==> src/rtl/seq_bit_feeder.sv <==
// seq_bit_feeder: parallel-to-serial feeder for a serial sequence detector.
// Accepts WIDTH-bit words over valid/ready and double-buffers them: one
// shift register plus one holding register. Emits one bit per clock with a
// qualifying strobe. Back-to-back words give a gap-free bitstream.
//
// Ports:
//   clk, rst        clock (rising edge), async active-low reset
//   clr             sync clear of shifter and holding register (keeps words_sent)
//   s_data/s_valid  input word and its valid
//   s_ready         word can be accepted (= holding register empty)
//   msb_first       bit order, sampled when a word enters the shifter
//   bit_out         serial bit (registered)
//   bit_valid       bit_out carries a data bit (registered)
//   busy            shifter or holding register occupied
//   words_sent      count of fully emitted words, wraps
module seq_bit_feeder #(
  parameter int WIDTH = 8
) (
  input  logic             clk,
  input  logic             rst,
  input  logic             clr,
  input  logic [WIDTH-1:0] s_data,
  input  logic             s_valid,
  output logic             s_ready,
  input  logic             msb_first,
  output logic             bit_out,
  output logic             bit_valid,
  output logic             busy,
  output logic [15:0]      words_sent
);

  localparam int CW = (WIDTH > 1) ? $clog2(WIDTH) : 1;
  localparam logic [CW-1:0] LAST = CW'(WIDTH - 1);

  typedef enum logic {IDLE = 1'b0, SHIFT = 1'b1} state_t;

  state_t           state_q;
  logic [WIDTH-1:0] sh_q;
  logic [WIDTH-1:0] hold_q;
  logic             hold_full_q;
  logic [CW-1:0]    cnt_q;
  logic [15:0]      words_sent_q;
  logic             bit_out_q;
  logic             bit_valid_q;

  // Put the word into emit order: the bit to send first lands at index 0,
  // so the shifter always shifts right regardless of msb_first.
  function automatic logic [WIDTH-1:0] emit_order(input logic [WIDTH-1:0] w,
                                                  input logic msb);
    logic [WIDTH-1:0] r;
    for (int i = 0; i < WIDTH; i++) r[i] = msb ? w[WIDTH-1-i] : w[i];
    return r;
  endfunction

  logic             last_bit;
  logic             accept;
  logic             load_hold;
  logic             load_new;
  logic [WIDTH-1:0] load_word;

  assign last_bit  = (state_q == SHIFT) && (cnt_q == LAST);
  assign accept    = s_valid && !hold_full_q;
  // Holding register has priority at the last-bit edge; s_ready is low then,
  // so an accept and a hold drain never coincide.
  assign load_hold = last_bit && hold_full_q;
  assign load_new  = accept && ((state_q == IDLE) || last_bit);
  assign load_word = emit_order(load_hold ? hold_q : s_data, msb_first);

  always_ff @(posedge clk or negedge rst) begin
    if (!rst) begin
      state_q      <= IDLE;
      sh_q         <= '0;
      hold_q       <= '0;
      hold_full_q  <= 1'b0;
      cnt_q        <= '0;
      words_sent_q <= '0;
      bit_out_q    <= 1'b0;
      bit_valid_q  <= 1'b0;
    end else if (clr) begin
      state_q     <= IDLE;
      hold_full_q <= 1'b0;
      cnt_q       <= '0;
      bit_out_q   <= 1'b0;
      bit_valid_q <= 1'b0;
    end else begin
      if (last_bit) words_sent_q <= words_sent_q + 16'd1;

      if (load_hold || load_new) begin
        sh_q        <= load_word;
        cnt_q       <= '0;
        state_q     <= SHIFT;
        bit_out_q   <= load_word[0];
        bit_valid_q <= 1'b1;
      end else if (last_bit) begin
        state_q     <= IDLE;
        cnt_q       <= '0;
        bit_out_q   <= 1'b0;
        bit_valid_q <= 1'b0;
      end else if (state_q == SHIFT) begin
        sh_q      <= sh_q >> 1;
        cnt_q     <= cnt_q + CW'(1);
        bit_out_q <= sh_q[1];
      end

      if (load_hold) begin
        hold_full_q <= 1'b0;
      end else if (accept && !load_new) begin
        hold_q      <= s_data;
        hold_full_q <= 1'b1;
      end
    end
  end

  assign s_ready    = !hold_full_q;
  assign busy       = (state_q == SHIFT) || hold_full_q;
  assign bit_out    = bit_out_q;
  assign bit_valid  = bit_valid_q;
  assign words_sent = words_sent_q;

endmodule

==> config.mk <==
export PLATFORM = asap7
export DESIGN_NAME = seq_bit_feeder
export DESIGN_NICKNAME = d
export VERILOG_FILES = /design/src/rtl/seq_bit_feeder.sv
export SDC_FILE = /design/constraint.sdc
export NUM_CORES = 1
export LEC_CHECK = 0
export BUFFER_PORTS_ARGS = -buffer_cell BUFx2_ASAP7_75t_R
export CAP_MARGIN = 25
export CORE_ASPECT_RATIO = 1.4
export CORE_UTILIZATION = 35
export CORNER = BC
export CTS_CLUSTER_DIAMETER = 25
export DETAILED_ROUTE_END_ITERATION = 12
export PLACE_DENSITY = 0.64
export SLEW_MARGIN = 20
export SYNTH_ARGS = -nofsm -noshare
export SYNTH_HDL_FRONTEND = slang
export SYNTH_SLANG_ARGS = --single-unit
==> constraint.sdc <==
# times in ps, capacitances in fF
create_clock -name clk -period 240 [get_ports clk]
set_input_delay 48 -clock clk [delete_from_list [all_inputs] [get_ports clk]]
set_output_delay 48 -clock clk [all_outputs]
set_load 0.5 [all_outputs]
==> asap7_excerpts/config.mk <==
# From asap7/config.mk (excerpt)
# A value set with ?= is a default, which the design's own settings replace.
export DONT_USE_CELLS          = *x1p*_ASAP7* *xp*_ASAP7*
export DONT_USE_CELLS          += SDF* ICG*
export IO_PLACER_H             ?= M4
export IO_PLACER_V             ?= M5
export PLACE_DENSITY ?= 0.60
export MIN_ROUTING_LAYER       ?= M2
export MIN_CLK_ROUTING_LAYER   ?= M4
export MAX_ROUTING_LAYER       ?= M7
==> asap7_excerpts/tech.lef <==
# From asap7/lef/asap7_tech_1x_201209.lef (excerpt)
LAYER M1
  TYPE ROUTING ;
  DIRECTION VERTICAL ;
  PITCH 0.036 ;
  WIDTH 0.018 ;
END M1
LAYER M2
  TYPE ROUTING ;
  DIRECTION HORIZONTAL ;
  WIDTH 0.018 ;
  PITCH 0.045 0.036 ;
END M2
LAYER M3
  TYPE ROUTING ;
  DIRECTION VERTICAL ;
  PITCH 0.036 ;
  WIDTH 0.018 ;
END M3
LAYER M4
  TYPE ROUTING ;
  DIRECTION HORIZONTAL ;
  PITCH 0.048 ;
  WIDTH 0.024 ;
END M4
LAYER M5
  TYPE ROUTING ;
  DIRECTION VERTICAL ;
  PITCH 0.048 ;
  WIDTH 0.024 ;
END M5
LAYER M6
  TYPE ROUTING ;
  DIRECTION HORIZONTAL ;
  PITCH 0.064 ;
  WIDTH 0.032 ;
END M6
LAYER M7
  TYPE ROUTING ;
  DIRECTION VERTICAL ;
  PITCH 0.064 ;
  WIDTH 0.032 ;
  TYPE ROUTING ;
  DIRECTION VERTICAL ;
END M7
# From asap7/lef/asap7sc7p5t_28_R_1x_220121a.lef (excerpt)
SITE asap7sc7p5t
  CLASS CORE ;
  SIZE 0.054 BY 0.270 ;
END asap7sc7p5t
==> asap7_excerpts/setRC.tcl <==
# From asap7/setRC.tcl (excerpt)
# kohm/um and fF/um, for estimates until the routed wires are extracted.
set_layer_rc -layer M2 -resistance 4.62311E-02 -capacitance 1.84542E-01
set_layer_rc -layer M3 -resistance 3.63251E-02 -capacitance 1.53955E-01
set_layer_rc -layer M4 -resistance 2.03083E-02 -capacitance 1.89434E-01
set_layer_rc -layer M5 -resistance 1.93005E-02 -capacitance 1.71593E-01
set_layer_rc -layer M6 -resistance 1.18619E-02 -capacitance 1.76146E-01
set_layer_rc -layer M7 -resistance 1.25311E-02 -capacitance 1.47030E-01
set_wire_rc -signal -resistance 3.23151E-02 -capacitance 1.73323E-01
set_wire_rc -clock -resistance 5.13971E-02 -capacitance 1.44549E-01
==> asap7_excerpts/cells.lib <==
/* Excerpt of the cell library that the flow read, with its values unchanged. It holds, for a
   selection of cell families, the type with the most total area after synthesis of run 1. Some
   cells of the worst setup path after layout of run 1 are included. Some of that path's arcs have
   their delay table, with only the index points near the path's slews and loads. Further tables are
   examples, with their first few index points only. All files have the units and conditions of the
   first. Everything else is left out. */
/* asap7/lib/NLDM/asap7sc7p5t_INVBUF_RVT_FF_nldm_220122.lib.gz */
library (asap7sc7p5t_INVBUF_RVT_FF_nldm_211120) {
  delay_model : table_lookup;
  capacitive_load_unit (1,ff);
  leakage_power_unit : "1pW";
  time_unit : "1ps";
  voltage_unit : "1V";
  nom_temperature : 0;
  nom_voltage : 0.77;
  operating_conditions (PVT_0P77V_0C) {
    process : 1;
    temperature : 0;
    voltage : 0.77;
  }
  cell (INVx1_ASAP7_75t_R) {
    area : 0.04374;
    leakage_power () {
      value : 32.6162;
    }
    pin (Y) {
      direction : output;
      function : "!A";
    }
    pin (A) {
      direction : input;
      capacitance : 0.683716;
      rise_capacitance : 0.683678;
      fall_capacitance : 0.683716;
    }
  }
}
/* asap7/lib/NLDM/asap7sc7p5t_OA_RVT_FF_nldm_211120.lib.gz */
library (asap7sc7p5t_OA_RVT_FF_nldm_211120) {
  cell (OA21x2_ASAP7_75t_R) {
    area : 0.10206;
    leakage_power () {
      value : 118.393;
    }
    pin (Y) {
      direction : output;
      function : "(A1 * B) + (A2 * B)";
    }
    pin (A1) {
      direction : input;
      capacitance : 0.618357;
      rise_capacitance : 0.61012;
      fall_capacitance : 0.618357;
    }
    pin (A2) {
      direction : input;
      capacitance : 0.64849;
      rise_capacitance : 0.64849;
      fall_capacitance : 0.648421;
    }
    pin (B) {
      direction : input;
      capacitance : 0.636321;
      rise_capacitance : 0.636321;
      fall_capacitance : 0.629252;
    }
  }
}
/* asap7/lib/NLDM/asap7sc7p5t_SIMPLE_RVT_FF_nldm_211120.lib.gz */
library (asap7sc7p5t_SIMPLE_RVT_FF_nldm_250407) {
  lu_table_template (delay_template_7x7) {
    variable_1 : input_net_transition;
    variable_2 : total_output_net_capacitance;
  }
  cell (NAND2x1_ASAP7_75t_R) {
    area : 0.08748;
    cell_leakage_power : 73.0228;
    leakage_power () {
      value : 73.0228;
    }
    pin (Y) {
      direction : output;
      function : "(!A) + (!B)";
    }
    pin (A) {
      direction : input;
      capacitance : 1.07898;
      rise_capacitance : 1.07898;
      fall_capacitance : 1.04531;
    }
    pin (B) {
      direction : input;
      capacitance : 1.08055;
      rise_capacitance : 1.07894;
      fall_capacitance : 1.08055;
    }
  }
  cell (OR3x1_ASAP7_75t_R) {
    area : 0.08748;
    cell_leakage_power : 72.8067;
    leakage_power () {
      value : 72.8067;
    }
    pin (Y) {
      direction : output;
      function : "(A) + (B) + (C)";
    }
    pin (A) {
      direction : input;
      capacitance : 0.653695;
      rise_capacitance : 0.653695;
      fall_capacitance : 0.652467;
    }
    pin (B) {
      direction : input;
      capacitance : 0.613187;
      rise_capacitance : 0.60146;
      fall_capacitance : 0.613187;
    }
    pin (C) {
      direction : input;
      capacitance : 0.646268;
      rise_capacitance : 0.633163;
      fall_capacitance : 0.646268;
    }
  }
  cell (OR4x1_ASAP7_75t_R) {
    area : 0.10206;
    pin (Y) {
      direction : output;
      function : "(A) + (B) + (C) + (D)";
      timing () {
        related_pin : "C";
        timing_sense : positive_unate;
        timing_type : combinational;
        cell_fall (delay_template_7x7) {
          index_1 ("20, 40, 80");
          index_2 ("1.44, 2.88, 5.76, 11.52");
          values ( \
            "30.5369, 35.2469, 43.1719, 57.2928", \
            "33.6204, 38.3894, 46.3987, 60.5524", \
            "38.3431, 43.2666, 51.441, 65.8672" \
          );
        }
      }
    }
    pin (A) {
      direction : input;
      capacitance : 0.65693;
      rise_capacitance : 0.65693;
      fall_capacitance : 0.65538;
    }
    pin (B) {
      direction : input;
      capacitance : 0.613645;
      rise_capacitance : 0.602144;
      fall_capacitance : 0.613645;
    }
    pin (C) {
      direction : input;
      capacitance : 0.612334;
      rise_capacitance : 0.599666;
      fall_capacitance : 0.612334;
    }
    pin (D) {
      direction : input;
      capacitance : 0.630443;
      rise_capacitance : 0.61667;
      fall_capacitance : 0.630443;
    }
  }
  cell (OR4x2_ASAP7_75t_R) {
    area : 0.11664;
    pin (Y) {
      direction : output;
      function : "(A) + (B) + (C) + (D)";
      timing () {
        related_pin : "B";
        timing_sense : positive_unate;
        timing_type : combinational;
        cell_fall (delay_template_7x7) {
          index_1 ("40, 80, 160");
          index_2 ("1.44, 2.88, 5.76, 11.52");
          values ( \
            "37.3771, 40.6596, 45.8911, 54.5205", \
            "44.4799, 47.8801, 53.2879, 62.0729", \
            "56.2807, 59.8286, 65.4319, 74.3739" \
          );
        }
      }
    }
    pin (A) {
      direction : input;
      capacitance : 0.656953;
      rise_capacitance : 0.656953;
      fall_capacitance : 0.655805;
    }
    pin (B) {
      direction : input;
      capacitance : 0.61397;
      rise_capacitance : 0.602273;
      fall_capacitance : 0.61397;
    }
    pin (C) {
      direction : input;
      capacitance : 0.611683;
      rise_capacitance : 0.599487;
      fall_capacitance : 0.611683;
    }
    pin (D) {
      direction : input;
      capacitance : 0.629715;
      rise_capacitance : 0.616013;
      fall_capacitance : 0.629715;
    }
  }
  cell (XNOR2x1_ASAP7_75t_R) {
    area : 0.17496;
    pin (Y) {
      direction : output;
      function : "(A * B) + (!A * !B)";
      timing () {
        related_pin : "B";
        timing_sense : non_unate;
        timing_type : combinational;
        cell_rise (delay_template_7x7) {
          index_1 ("10, 20");
          index_2 ("0.72, 1.44");
          values ( \
            "8.69749, 10.626", \
            "10.4827, 12.7339" \
          );
        }
      }
    }
    pin (A) {
      direction : input;
      capacitance : 1.68122;
      rise_capacitance : 1.63658;
      fall_capacitance : 1.68122;
    }
    pin (B) {
      direction : input;
      capacitance : 1.69924;
      rise_capacitance : 1.68495;
      fall_capacitance : 1.69924;
    }
  }
}
/* asap7/lib/NLDM/asap7sc7p5t_SEQ_RVT_FF_nldm_220123.lib */
library (asap7sc7p5t_SEQ_RVT_FF_nldm_220123) {
  lu_table_template (delay_template_7x7) {
    variable_1 : input_net_transition;
    variable_2 : total_output_net_capacitance;
  }
  power_lut_template (passive_power_template_7x1) {
    variable_1 : input_transition_time;
  }
  cell (DFFASRHQNx1_ASAP7_75t_R) {
    area : 0.37908;
    leakage_power () {
      value : 190.671;
    }
    pin (QN) {
      direction : output;
      function : "IQN";
      timing () {
        related_pin : "CLK";
        timing_sense : non_unate;
        timing_type : rising_edge;
        cell_fall (delay_template_7x7) {
          index_1 ("10, 20");
          index_2 ("2.88, 5.76");
          values ( \
            "48.2945, 57.9249", \
            "51.0991, 60.73" \
          );
        }
      }
    }
    pin (CLK) {
      direction : input;
      capacitance : 0.503152;
      rise_capacitance : 0.503152;
      fall_capacitance : 0.502958;
      internal_power () {
        when : "(!D * !RESETN * !SETN * !QN)";
        rise_power (passive_power_template_7x1) {
          index_1 ("5, 10, 20");
          values ( \
            "0.3345, 0.32966, 0.324972" \
          );
        }
      }
    }
    pin (D) {
      direction : input;
      capacitance : 0.623429;
      rise_capacitance : 0.623429;
      fall_capacitance : 0.620511;
    }
    pin (RESETN) {
      direction : input;
      capacitance : 0.802909;
      rise_capacitance : 0.802909;
      fall_capacitance : 0.800303;
    }
    pin (SETN) {
      direction : input;
      capacitance : 1.16446;
      rise_capacitance : 1.16211;
      fall_capacitance : 1.16446;
    }
    ff (IQN,IQNN) {
      clear : "!SETN";
      clocked_on : "CLK";
      next_state : "!D";
      preset : "!RESETN";
    }
  }
}
Word-level counts from Yosys, hierarchy flattened
Cells that the tools add are included.
{"block": "classes", "n_reduce_logical": 17, "n_eq_ne": 2, "n_addsub": 2, "n_bitwise": 3, "muxes": 26}
{"operator": "8-bit 2-to-1 mux", "count": 4}
{"operator": "1-bit 2-to-1 mux", "count": 18}
{"operator": "16-bit by 1-bit adder with 16-bit output, second input constant", "count": 1}
{"operator": "3-bit 2-to-1 mux", "count": 4}
{"operator": "3-bit AND reduction", "count": 2}
{"operator": "3-bit nonzero test", "count": 2}
{"operator": "1-bit logical AND", "count": 5}
{"operator": "4-bit nonzero test", "count": 1}
{"operator": "3-bit by 1-bit adder with 3-bit output, second input constant", "count": 1}
{"operator": "3-bit == test, second input constant", "count": 1}
{"operator": "1-bit logical OR", "count": 3}
{"operator": "1-bit inverter", "count": 3}
{"operator": "1-bit logical NOT", "count": 2}
{"operator": "2-bit by 1-bit != test with 1-bit output, second input constant", "count": 1}
{"operator": "2-bit AND reduction", "count": 1}
{"operator": "2-bit nonzero test", "count": 1}
{"block": "totals", "in_bits": 13, "reg_bits": 38}

Logic depth before layout (Yosys ltp)
Gate-level depths: netlist of run 1.
{"block": "depth", "word_depth": 9, "mapped_depth": 7, "mapped_depth_nobuf": 4}

Least setup slack after synthesis of run 1
OpenSTA, ideal clock, no wires.
{"block": "synth_timing", "path_type": "reg2reg", "start": "reg bit_valid (netlist name)", "end": "reg words_sent_q[9] (netlist: words_sent[9])", "t_required_ps": 224.8, "path_buffers": 2, "path_stages_with_launch": 7, "setup_time_ps": 15.2, "period_less_slack_ps": 198.8, "slack_ps": 41.2, "t_arrival_ps": 183.7, "path_cell_list": "DFFASRHQNx1 BUFx6f OR4x2 OR4x1 BUFx6f OR4x1 XNOR2x1"}
{"item": "to (signal assigned)", "line_no": "86", "rtl": "if (last_bit) words_sent_q <= words_sent_q + 16'd1;"}
{"item": "to (decl)", "line_no": "42", "rtl": "logic [15:0] words_sent_q;"}

Worst setup path after layout of run 1
{"block": "layout_timing", "start": "reg cnt_q[1]", "end": "reg words_sent_q[12] (netlist: words_sent[12])"}
{"block": "layout_via", "elab_chain_len": 3}
{"item": "from (decl)", "line_no": "41", "rtl": "logic [CW-1:0] cnt_q;"}
{"item": "from (signal assigned)", "line_no": "101", "rtl": "cnt_q <= cnt_q + CW'(1);"}
{"item": "3-bit == test", "line_no": "61", "rtl": "assign last_bit = (state_q == SHIFT) && (cnt_q == LAST);"}
{"item": "1-bit logical AND", "line_no": "61"}
{"item": "2-bit AND reduction (no line)"}
No other way between the ends.
A chain may end at the register's enable or synchronous reset.

The excerpt's cells in the synthesized netlist of run 1
{"cell_type": "DFFASRHQNx1", "count": 37, "total_area_um2": 14.026}
{"cell_type": "OR3x1", "count": 23, "total_area_um2": 2.012}
{"cell_type": "OA21x2", "count": 15, "total_area_um2": 1.531}
{"cell_type": "INVx1", "count": 32, "total_area_um2": 1.400}
{"cell_type": "NAND2x1", "count": 14, "total_area_um2": 1.225}
{"cell_type": "XNOR2x1", "count": 7, "total_area_um2": 1.225}
{"cell_type": "OR4x1", "count": 8, "total_area_um2": 0.816}
{"cell_type": "OR4x2", "count": 1, "total_area_um2": 0.117}
{"cell_type": "types not in the excerpt (22)", "count": 91, "total_area_um2": 9.725}
{"cell_type": "all cells", "count": 228, "total_area_um2": 32.076}

Slew, load and delay along the final worst setup path of run 1
Loads are pin plus wire capacitance. Wire resistance can move a delay away from a plain table lookup.
{"block": "layout_path_start", "path_type": "reg2reg", "launch_clk_at_ps": 40.3}
{"cell_type": "DFFASRHQNx1", "pins": "CLK->QN", "edge_in_out": "rise->fall", "input_wire_delay_ps": 0.0, "input_slew_ps": 15.2, "output_load_fF": 5.64, "cell_delay_ps": 58.8, "out_arrival_ps": 99.1}
{"cell_type": "OR4x2", "pins": "B->Y", "edge_in_out": "fall->fall", "input_wire_delay_ps": 0.3, "input_slew_ps": 41.1, "output_load_fF": 4.63, "cell_delay_ps": 43.9, "out_arrival_ps": 143.3}
{"cell_type": "OR4x1", "pins": "C->Y", "edge_in_out": "fall->fall", "input_wire_delay_ps": 0.2, "input_slew_ps": 21.5, "output_load_fF": 8.90, "cell_delay_ps": 50.7, "out_arrival_ps": 194.3}
{"cell_type": "OR4x1", "pins": "C->Y", "edge_in_out": "fall->fall", "input_wire_delay_ps": 0.5, "input_slew_ps": 52.3, "output_load_fF": 1.77, "cell_delay_ps": 36.1, "out_arrival_ps": 230.9}
{"cell_type": "XNOR2x1", "pins": "B->Y", "edge_in_out": "fall->rise", "input_wire_delay_ps": 0.1, "input_slew_ps": 16.3, "output_load_fF": 0.77, "cell_delay_ps": 10.0, "out_arrival_ps": 241.0}
{"block": "layout_path_end", "t_arrival_ps": 241.1, "t_required_ps": 267.7, "slack_ps": 26.6}

==> impl_metrics.py, run 1 <==
metrics = {
    "clocking": {
        "insertion_delay_ps": 41,
        "cts-root-buf": "BUFx4",
        "holdBufCountCts": 0,
        "cts.sinks": 37,
        "numCtsBuffers": 5,
        "h-tree-depth": 2,
        "cts_resized": 0,
        "clkTransAtPathRegs_ps": 16,
        "tritoncts": "done",
        "cts.path.max_buffers": 2,
        "cts_setup_buffers": 0,
    },
    "synth": {
        "ys_ff_latch": 37,
        "ys.flop_type": "DFFASRHQNx1",
        "avgSynthCellArea_um2": 0.1407,
        "synth_cell_types": 30,
        "syn-instance-count": 228,
        "seq_area_frac_synth_pct": 43.73,
        "netlist.area_leader.share_pct": 43.73,
        "post-synth-top-area-cell": "DFFASRHQNx1",
        "synth_area_um2": 32.08,
        "synth_area_leaders": "DFFASRHQNx1 (44%), OR3x1 (6.3%), OA21x2 (4.8%)",
        "synthArstFlopShare_pct": 100.0,
        "yosysWarnings": 1,
    },
    "drt": {
        "drc": 0,
        "wl_per_cell_um": 1.447,
        "wirelength_um": 547,
        "drtIter0Drc": 65,
        "vias": 2133,
        "ant_nets": 0,
        "first_pass_iters": 2,
        "via_per_inst": 5.643,
    },
    "finish": {
        "num_antenna_cells": 0,
        "finalCoreUtilization_pct": 43.20,
        "drive_above_1_share_pct": 30.41,
        "area_delta_synth_final_pct": 19.95,
        "nets": 309,
    },
    "timing": {
        "final_max_slew_viol_count": 0,
        "min_period_ps": 213.4,
        "period_share_pct": 88.90,
        "tns_ps": 0,
        "worst_pin_slew_ps": 117.8,
        "finalWorstSetupSlack_ps": 26.65,
        "fin_skew_ps": 2.597,
        "fmax_mhz": 4687,
        "rsz0062_at_grt": "no",
        "finalSetupViolations": 0,
        "slew_headroom_pct": 63.20,
        "finalHoldViolCount": 0,
    },
    "global_routing": {
        "gr-total-overflow": 0,
        "grt_pass1_vias": 2065,
        "grt_pass1_wl_um": 925,
        "grt_max_degree": 38,
        "grt_usage_pct": 5.215,
    },
    "die": {
        "die_w_um": 10.09,
        "coreArea_um2": 89.07,
        "die_area_um2": 134.5,
        "die_h_um": 13.33,
        "ios": 33,
        "rows": 41,
        "start_util_pct": 36.01,
    },
    "worst_setup_path": {
        "cp.arrival_ps": 241,
        "end_kind": "flop",
        "crit_fanout": 10,
        "cp_data_required_time_ps": 268,
        "crit_type": "flop to flop",
        "worstSetupStartpointType": "flop",
    },
    "power": {
        "pwr_density_cell_mw_per_mm2": 14870,
        "total_leakage_power_nw": 18.38,
        "ir_drop_mv": 3.987,
    },
    "placed_design": {
        "gp_congestion": 0.5348,
        "port_buffers": 32,
        "place_ws_ps": 29.62,
        "hpwl_um": 423.4,
    },
    "outcome": {
        "status": "completed",
    },
    "job": {
        "max_cap_violations": 0,
    },
    "worst_hold_path": {
        "hp-class": "primary input to flop",
    },
}
path summary, 6_finish.rpt:
path,from,cells after the start,end,slack (ps)
min reg2reg,words_sent[15],2,words_sent[15],43
min in group asynchronous,rst,1,words_sent[7],26
min,s_data[5],2,hold_q[5],21
max reg2reg,cnt_q[1],4,words_sent[12],27
max,cnt_q[1],4,words_sent[12],27
max in group asynchronous,rst,1,sh_q[6],191
power by group:
part           internal [mW]  switching (mW)
sequential             0.239          0.0319
clock                 0.0739          0.0733
combinational         0.0796          0.0746
total                  0.392           0.180
state kept, by name, summed over array words and instances (netlist names):
signal       cells
words_sent      16
hold_q           8
sh_q             7
cnt_q            3
bit_out          1
bit_valid        1
hold_full_q      1
metrics by stage:
step / cell area [µm²] / std cells / hold slack [ps] / total power, mW
after global routing: 38.48 / 378 / 19.71 / 0.5929
after detailed placement: 37.72 / 371 / 42.88 / 0.4299
after CTS: 38.48 / 378 / 20.57 / 0.5759
after floorplan: 33.65 / 264 / 31.10 / 0.3984
final: 38.48 / 378 / 21.23 / 0.5720
after global placement: 37.72 / 371 / 41.75 / 0.4290
kinds of logic (layout without fill, tap and decap cells):
| group | Yosys count | count (layout) | synth area share, % |
|---|---|---|---|
| simple gates | 88 | 88 | 24.86 |
| compound gates | 46 | 46 | 17.18 |
| buf+inv | 44 | 76 | 7.773 |
| flops | 37 | 37 | 43.73 |
| xor+xnor | 12 | 12 | 6.318 |
| other cells | 1 | 37 | 0.1364 |
cell type report:
class | instances | area, µm²
clock buffers | 7 | 0.7582
multi-input cells | 146 | 15.51
tie cells | 37 | 1.618
flip-flops and latches | 37 | 14.03
repair buffers | 37 | 2.770
fillers | 467 | 50.59
well taps | 82 | 2.391
inverters | 32 | 1.400
cells in the mapped netlist (2+ instances only):
cell,n
OR4x1,8
NOR2x1,13
NAND2x1,14
BUFx2,5
AND2x2,13
OR2x2,6
AND3x1,7
AO31x2,2
OAI21x1,5
DFFASRHQNx1,37
XNOR2x2,5
BUFx3,5
AO21x1,7
OR5x1,2
OA211x2,4
AO221x1,5
XNOR2x1,7
AOI21x1,3
OA21x2,15
BUFx6f,2
OR3x1,23
INVx1,32
placed cells by master, fill, tap and decap left out, types with 2 or more instances in the layout:
| cell | Yosys | final |
|---|---|---|
| OR5x1 | 2 | 2 |
| AND3x1 | 7 | 7 |
| OR4x1 | 8 | 8 |
| NAND2x1 | 14 | 14 |
| DFFASRHQNx1 | 37 | 37 |
| BUFx4 | 0 | 5 |
| XNOR2x2 | 5 | 5 |
| OR2x2 | 6 | 6 |
| XNOR2x1 | 7 | 7 |
| AO31x2 | 2 | 2 |
| INVx1 | 32 | 32 |
| AND2x2 | 13 | 13 |
| OA211x2 | 4 | 4 |
| AOI21x1 | 3 | 3 |
| BUFx3 | 5 | 5 |
| TIEHIx1 | 1 | 37 |
| OA21x2 | 15 | 15 |
| AO221x1 | 5 | 5 |
| BUFx2 | 5 | 33 |
| OR3x1 | 23 | 23 |
| NOR2x1 | 13 | 13 |
| AO21x1 | 7 | 7 |
| OAI21x1 | 5 | 5 |
worst max-delay path, stage by stage (launching register included):
cell and delay [ps]:
DFFASRHQNx1 59, OR4x2 44, OR4x1 51, OR4x1 36
XNOR2x1 10
per-layer routing:
layer / routed length, µm / track usage (%)
M7: 0 / 0
M2: 197 / 10.93
M5: 17 / 1.814
M4: 48 / 1.940
M6: 0 / 0
M3: 284 / 10.83
No activity file was read; power rests on OpenSTA's default activity.
==> run 2: changes to the inputs <==
Settings changed: BUFFER_PORTS_ARGS -buffer_cell BUFx2_ASAP7_75t_R to default, DONT_BUFFER_PORTS from default to 1, PLACE_DENSITY 0.64 to 0.6.
==> run 2 against run 1 <==
Compared with the run above:
- clock-buffer cell count up 1
- sequential cell count unchanged
- register-to-register slack lost 6 ps
- hold slack worse by 14 ps
- utilization decreased by 2.1 points
- clock skew shrank 0.50 ps
- critical path depth stayed put
- first-iteration DRC count is 57% lower
- critical path type unchanged
- critical endpoint unchanged
- largest power group unchanged
==> impl_metrics.py, run 2 (synthesized netlist as in run 1, its figures left out) <==
metrics = {
    "timing": {
        "finalWorstSetupSlack_ps": 20.84,
        "rsz0062_at_grt": "no",
        "tns_ps": 0,
        "period_share_pct": 91.32,
        "fin_skew_ps": 2.093,
        "holdWs_ps": 7.354,
        "final_max_slew_viol_count": 0,
        "worst_pin_slew_ps": 120.8,
        "fmax_mhz": 4563,
        "finalSetupViolations": 0,
        "finalHoldViolCount": 0,
        "slew_headroom_pct": 62.26,
        "min_period_ps": 219.2,
    },
    "finish": {
        "area_delta_synth_final_pct": 14.09,
        "multi_input_area_um2": 15.51,
        "largest_reg_flops": 16,
        "final_cell_mix": "DFFASRHQNx1 (37), TIEHIx1 (37), INVx1 (32)",
        "drive_above_1_share_pct": 22.56,
        "finalCoreUtilization_pct": 41.09,
        "fill_cells": 470,
        "regArea_um2": 14.03,
        "num_antenna_cells": 0,
        "nets": 278,
    },
    "worst_setup_path": {
        "crit_slowest_cell": "DFFASRHQNx1",
        "cp.arrival_ps": 248,
        "worstSetupStartpointType": "flop",
        "crit_fanout": 10,
        "crit_path_frequent_cell": "OR4x1",
        "crit_type": "flop to flop",
        "crit_path_cell_trace": "OR4x2 -> OR4x1 -> OR4x1 -> XNOR2x1",
        "cp_data_required_time_ps": 268,
        "cpPeakStageDelay_ps": 63,
        "end_kind": "flop",
    },
    "die": {
        "rows": 41,
        "start_util_pct": 36.01,
        "die_h_um": 13.33,
        "die_w_um": 10.09,
        "coreArea_um2": 89.07,
        "ios": 33,
        "die_area_um2": 134.5,
    },
    "placed_design": {
        "hpwl_um": 422.9,
        "gp_congestion": 0.5403,
        "port_buffers": 0,
        "place_ws_ps": 24.43,
    },
    "clocking": {
        "cts_setup_buffers": 0,
        "cts.path.max_buffers": 2,
        "tritoncts": "done",
        "insertion_delay_ps": 41,
        "cts.sinks": 37,
        "cts-root-buf": "BUFx4",
        "h-tree-depth": 2,
        "numCtsBuffers": 5,
        "clkTransAtPathRegs_ps": 17,
    },
    "power": {
        "ir_drop_mv": 5.614,
        "pwr_density_cell_mw_per_mm2": 16400,
        "total_leakage_power_nw": 17.40,
        "power_uw": 600.2,
    },
    "global_routing": {
        "grt_pass1_wl_um": 925,
        "grt_max_degree": 38,
        "grt_usage_pct": 5.434,
        "grt_pass1_vias": 1896,
        "gr-total-overflow": 0,
    },
    "drt": {
        "wirelength_um": 567,
        "wl_m3_um": 290,
        "wirelength_m2_um": 205,
        "drc": 0,
        "drtIter0Drc": 28,
        "wl_per_cell_um": 1.629,
        "m4WireLength_um": 51,
        "first_pass_iters": 4,
        "vias": 2049,
        "ant_nets": 0,
        "via_per_inst": 5.888,
    },
    "outcome": {
        "status": "completed",
    },
    "job": {
        "max_cap_violations": 0,
    },
    "worst_hold_path": {
        "hp-class": "primary input to flop",
    },
}
## run 2: cell count changes in the layout (fill, tap and decap cells not counted)
cell,delta
BUFx12,+1
BUFx2,-31
BUFx3,-2
BUFx6f,+1
BUFx8,+1
## run 2: worst paths after layout
check,depth (start not counted),endpoint,start,slack [ps]
worst max register to register,4,words_sent[12],cnt_q[0],21
max in group asynchronous,1,hold_q[1],rst,189
worst min register to register,2,words_sent[15],words_sent[15],42
worst max-delay path,4,words_sent[12],cnt_q[0],21
worst min-delay path,1,hold_q[0],s_data[0],7
min in group asynchronous,1,words_sent[7],rst,27
## run 2: final cells by class
class,count,share of cell area [%]
multi-input combinational,146,42.39
clock buffer,8,2.988
tap,82,6.534
tie,37,4.422
inverter,32,3.825
sequential,37,38.33
timing repair buffer,6,1.514
## run 2: power by group
part,switching [mW],internal (mW)
clock network,0.0785,0.115
registers,0.0340,0.238
logic,0.0651,0.0690
total,0.178,0.423
## run 2: through the flow
step	std cells	area [µm²]
after CTS	348	36.60
after global routing	348	36.60
after floorplan	264	33.65
after global placement	338	35.36
final	348	36.60
after detailed placement	338	35.36
## run 2: what timing repair did
item	in CTS	in global routing
hold buffers	2	0
hold endpoints to repair	39	0
resized for setup	0	0
## run 2: critical path: cells and delay by family (launching register included)
kind             cells  cell delay, ps
AND/OR/NAND/NOR      3             132
XOR/XNOR             1              10
flip-flops           1              63
## run 2: per-layer routing
metal	share of wire, %	track usage (%)
M2	36	11.29
M3	51	11.08
M4	9.0	2.217
M5	3.5	2.060
M6	0	0
M7	0	0
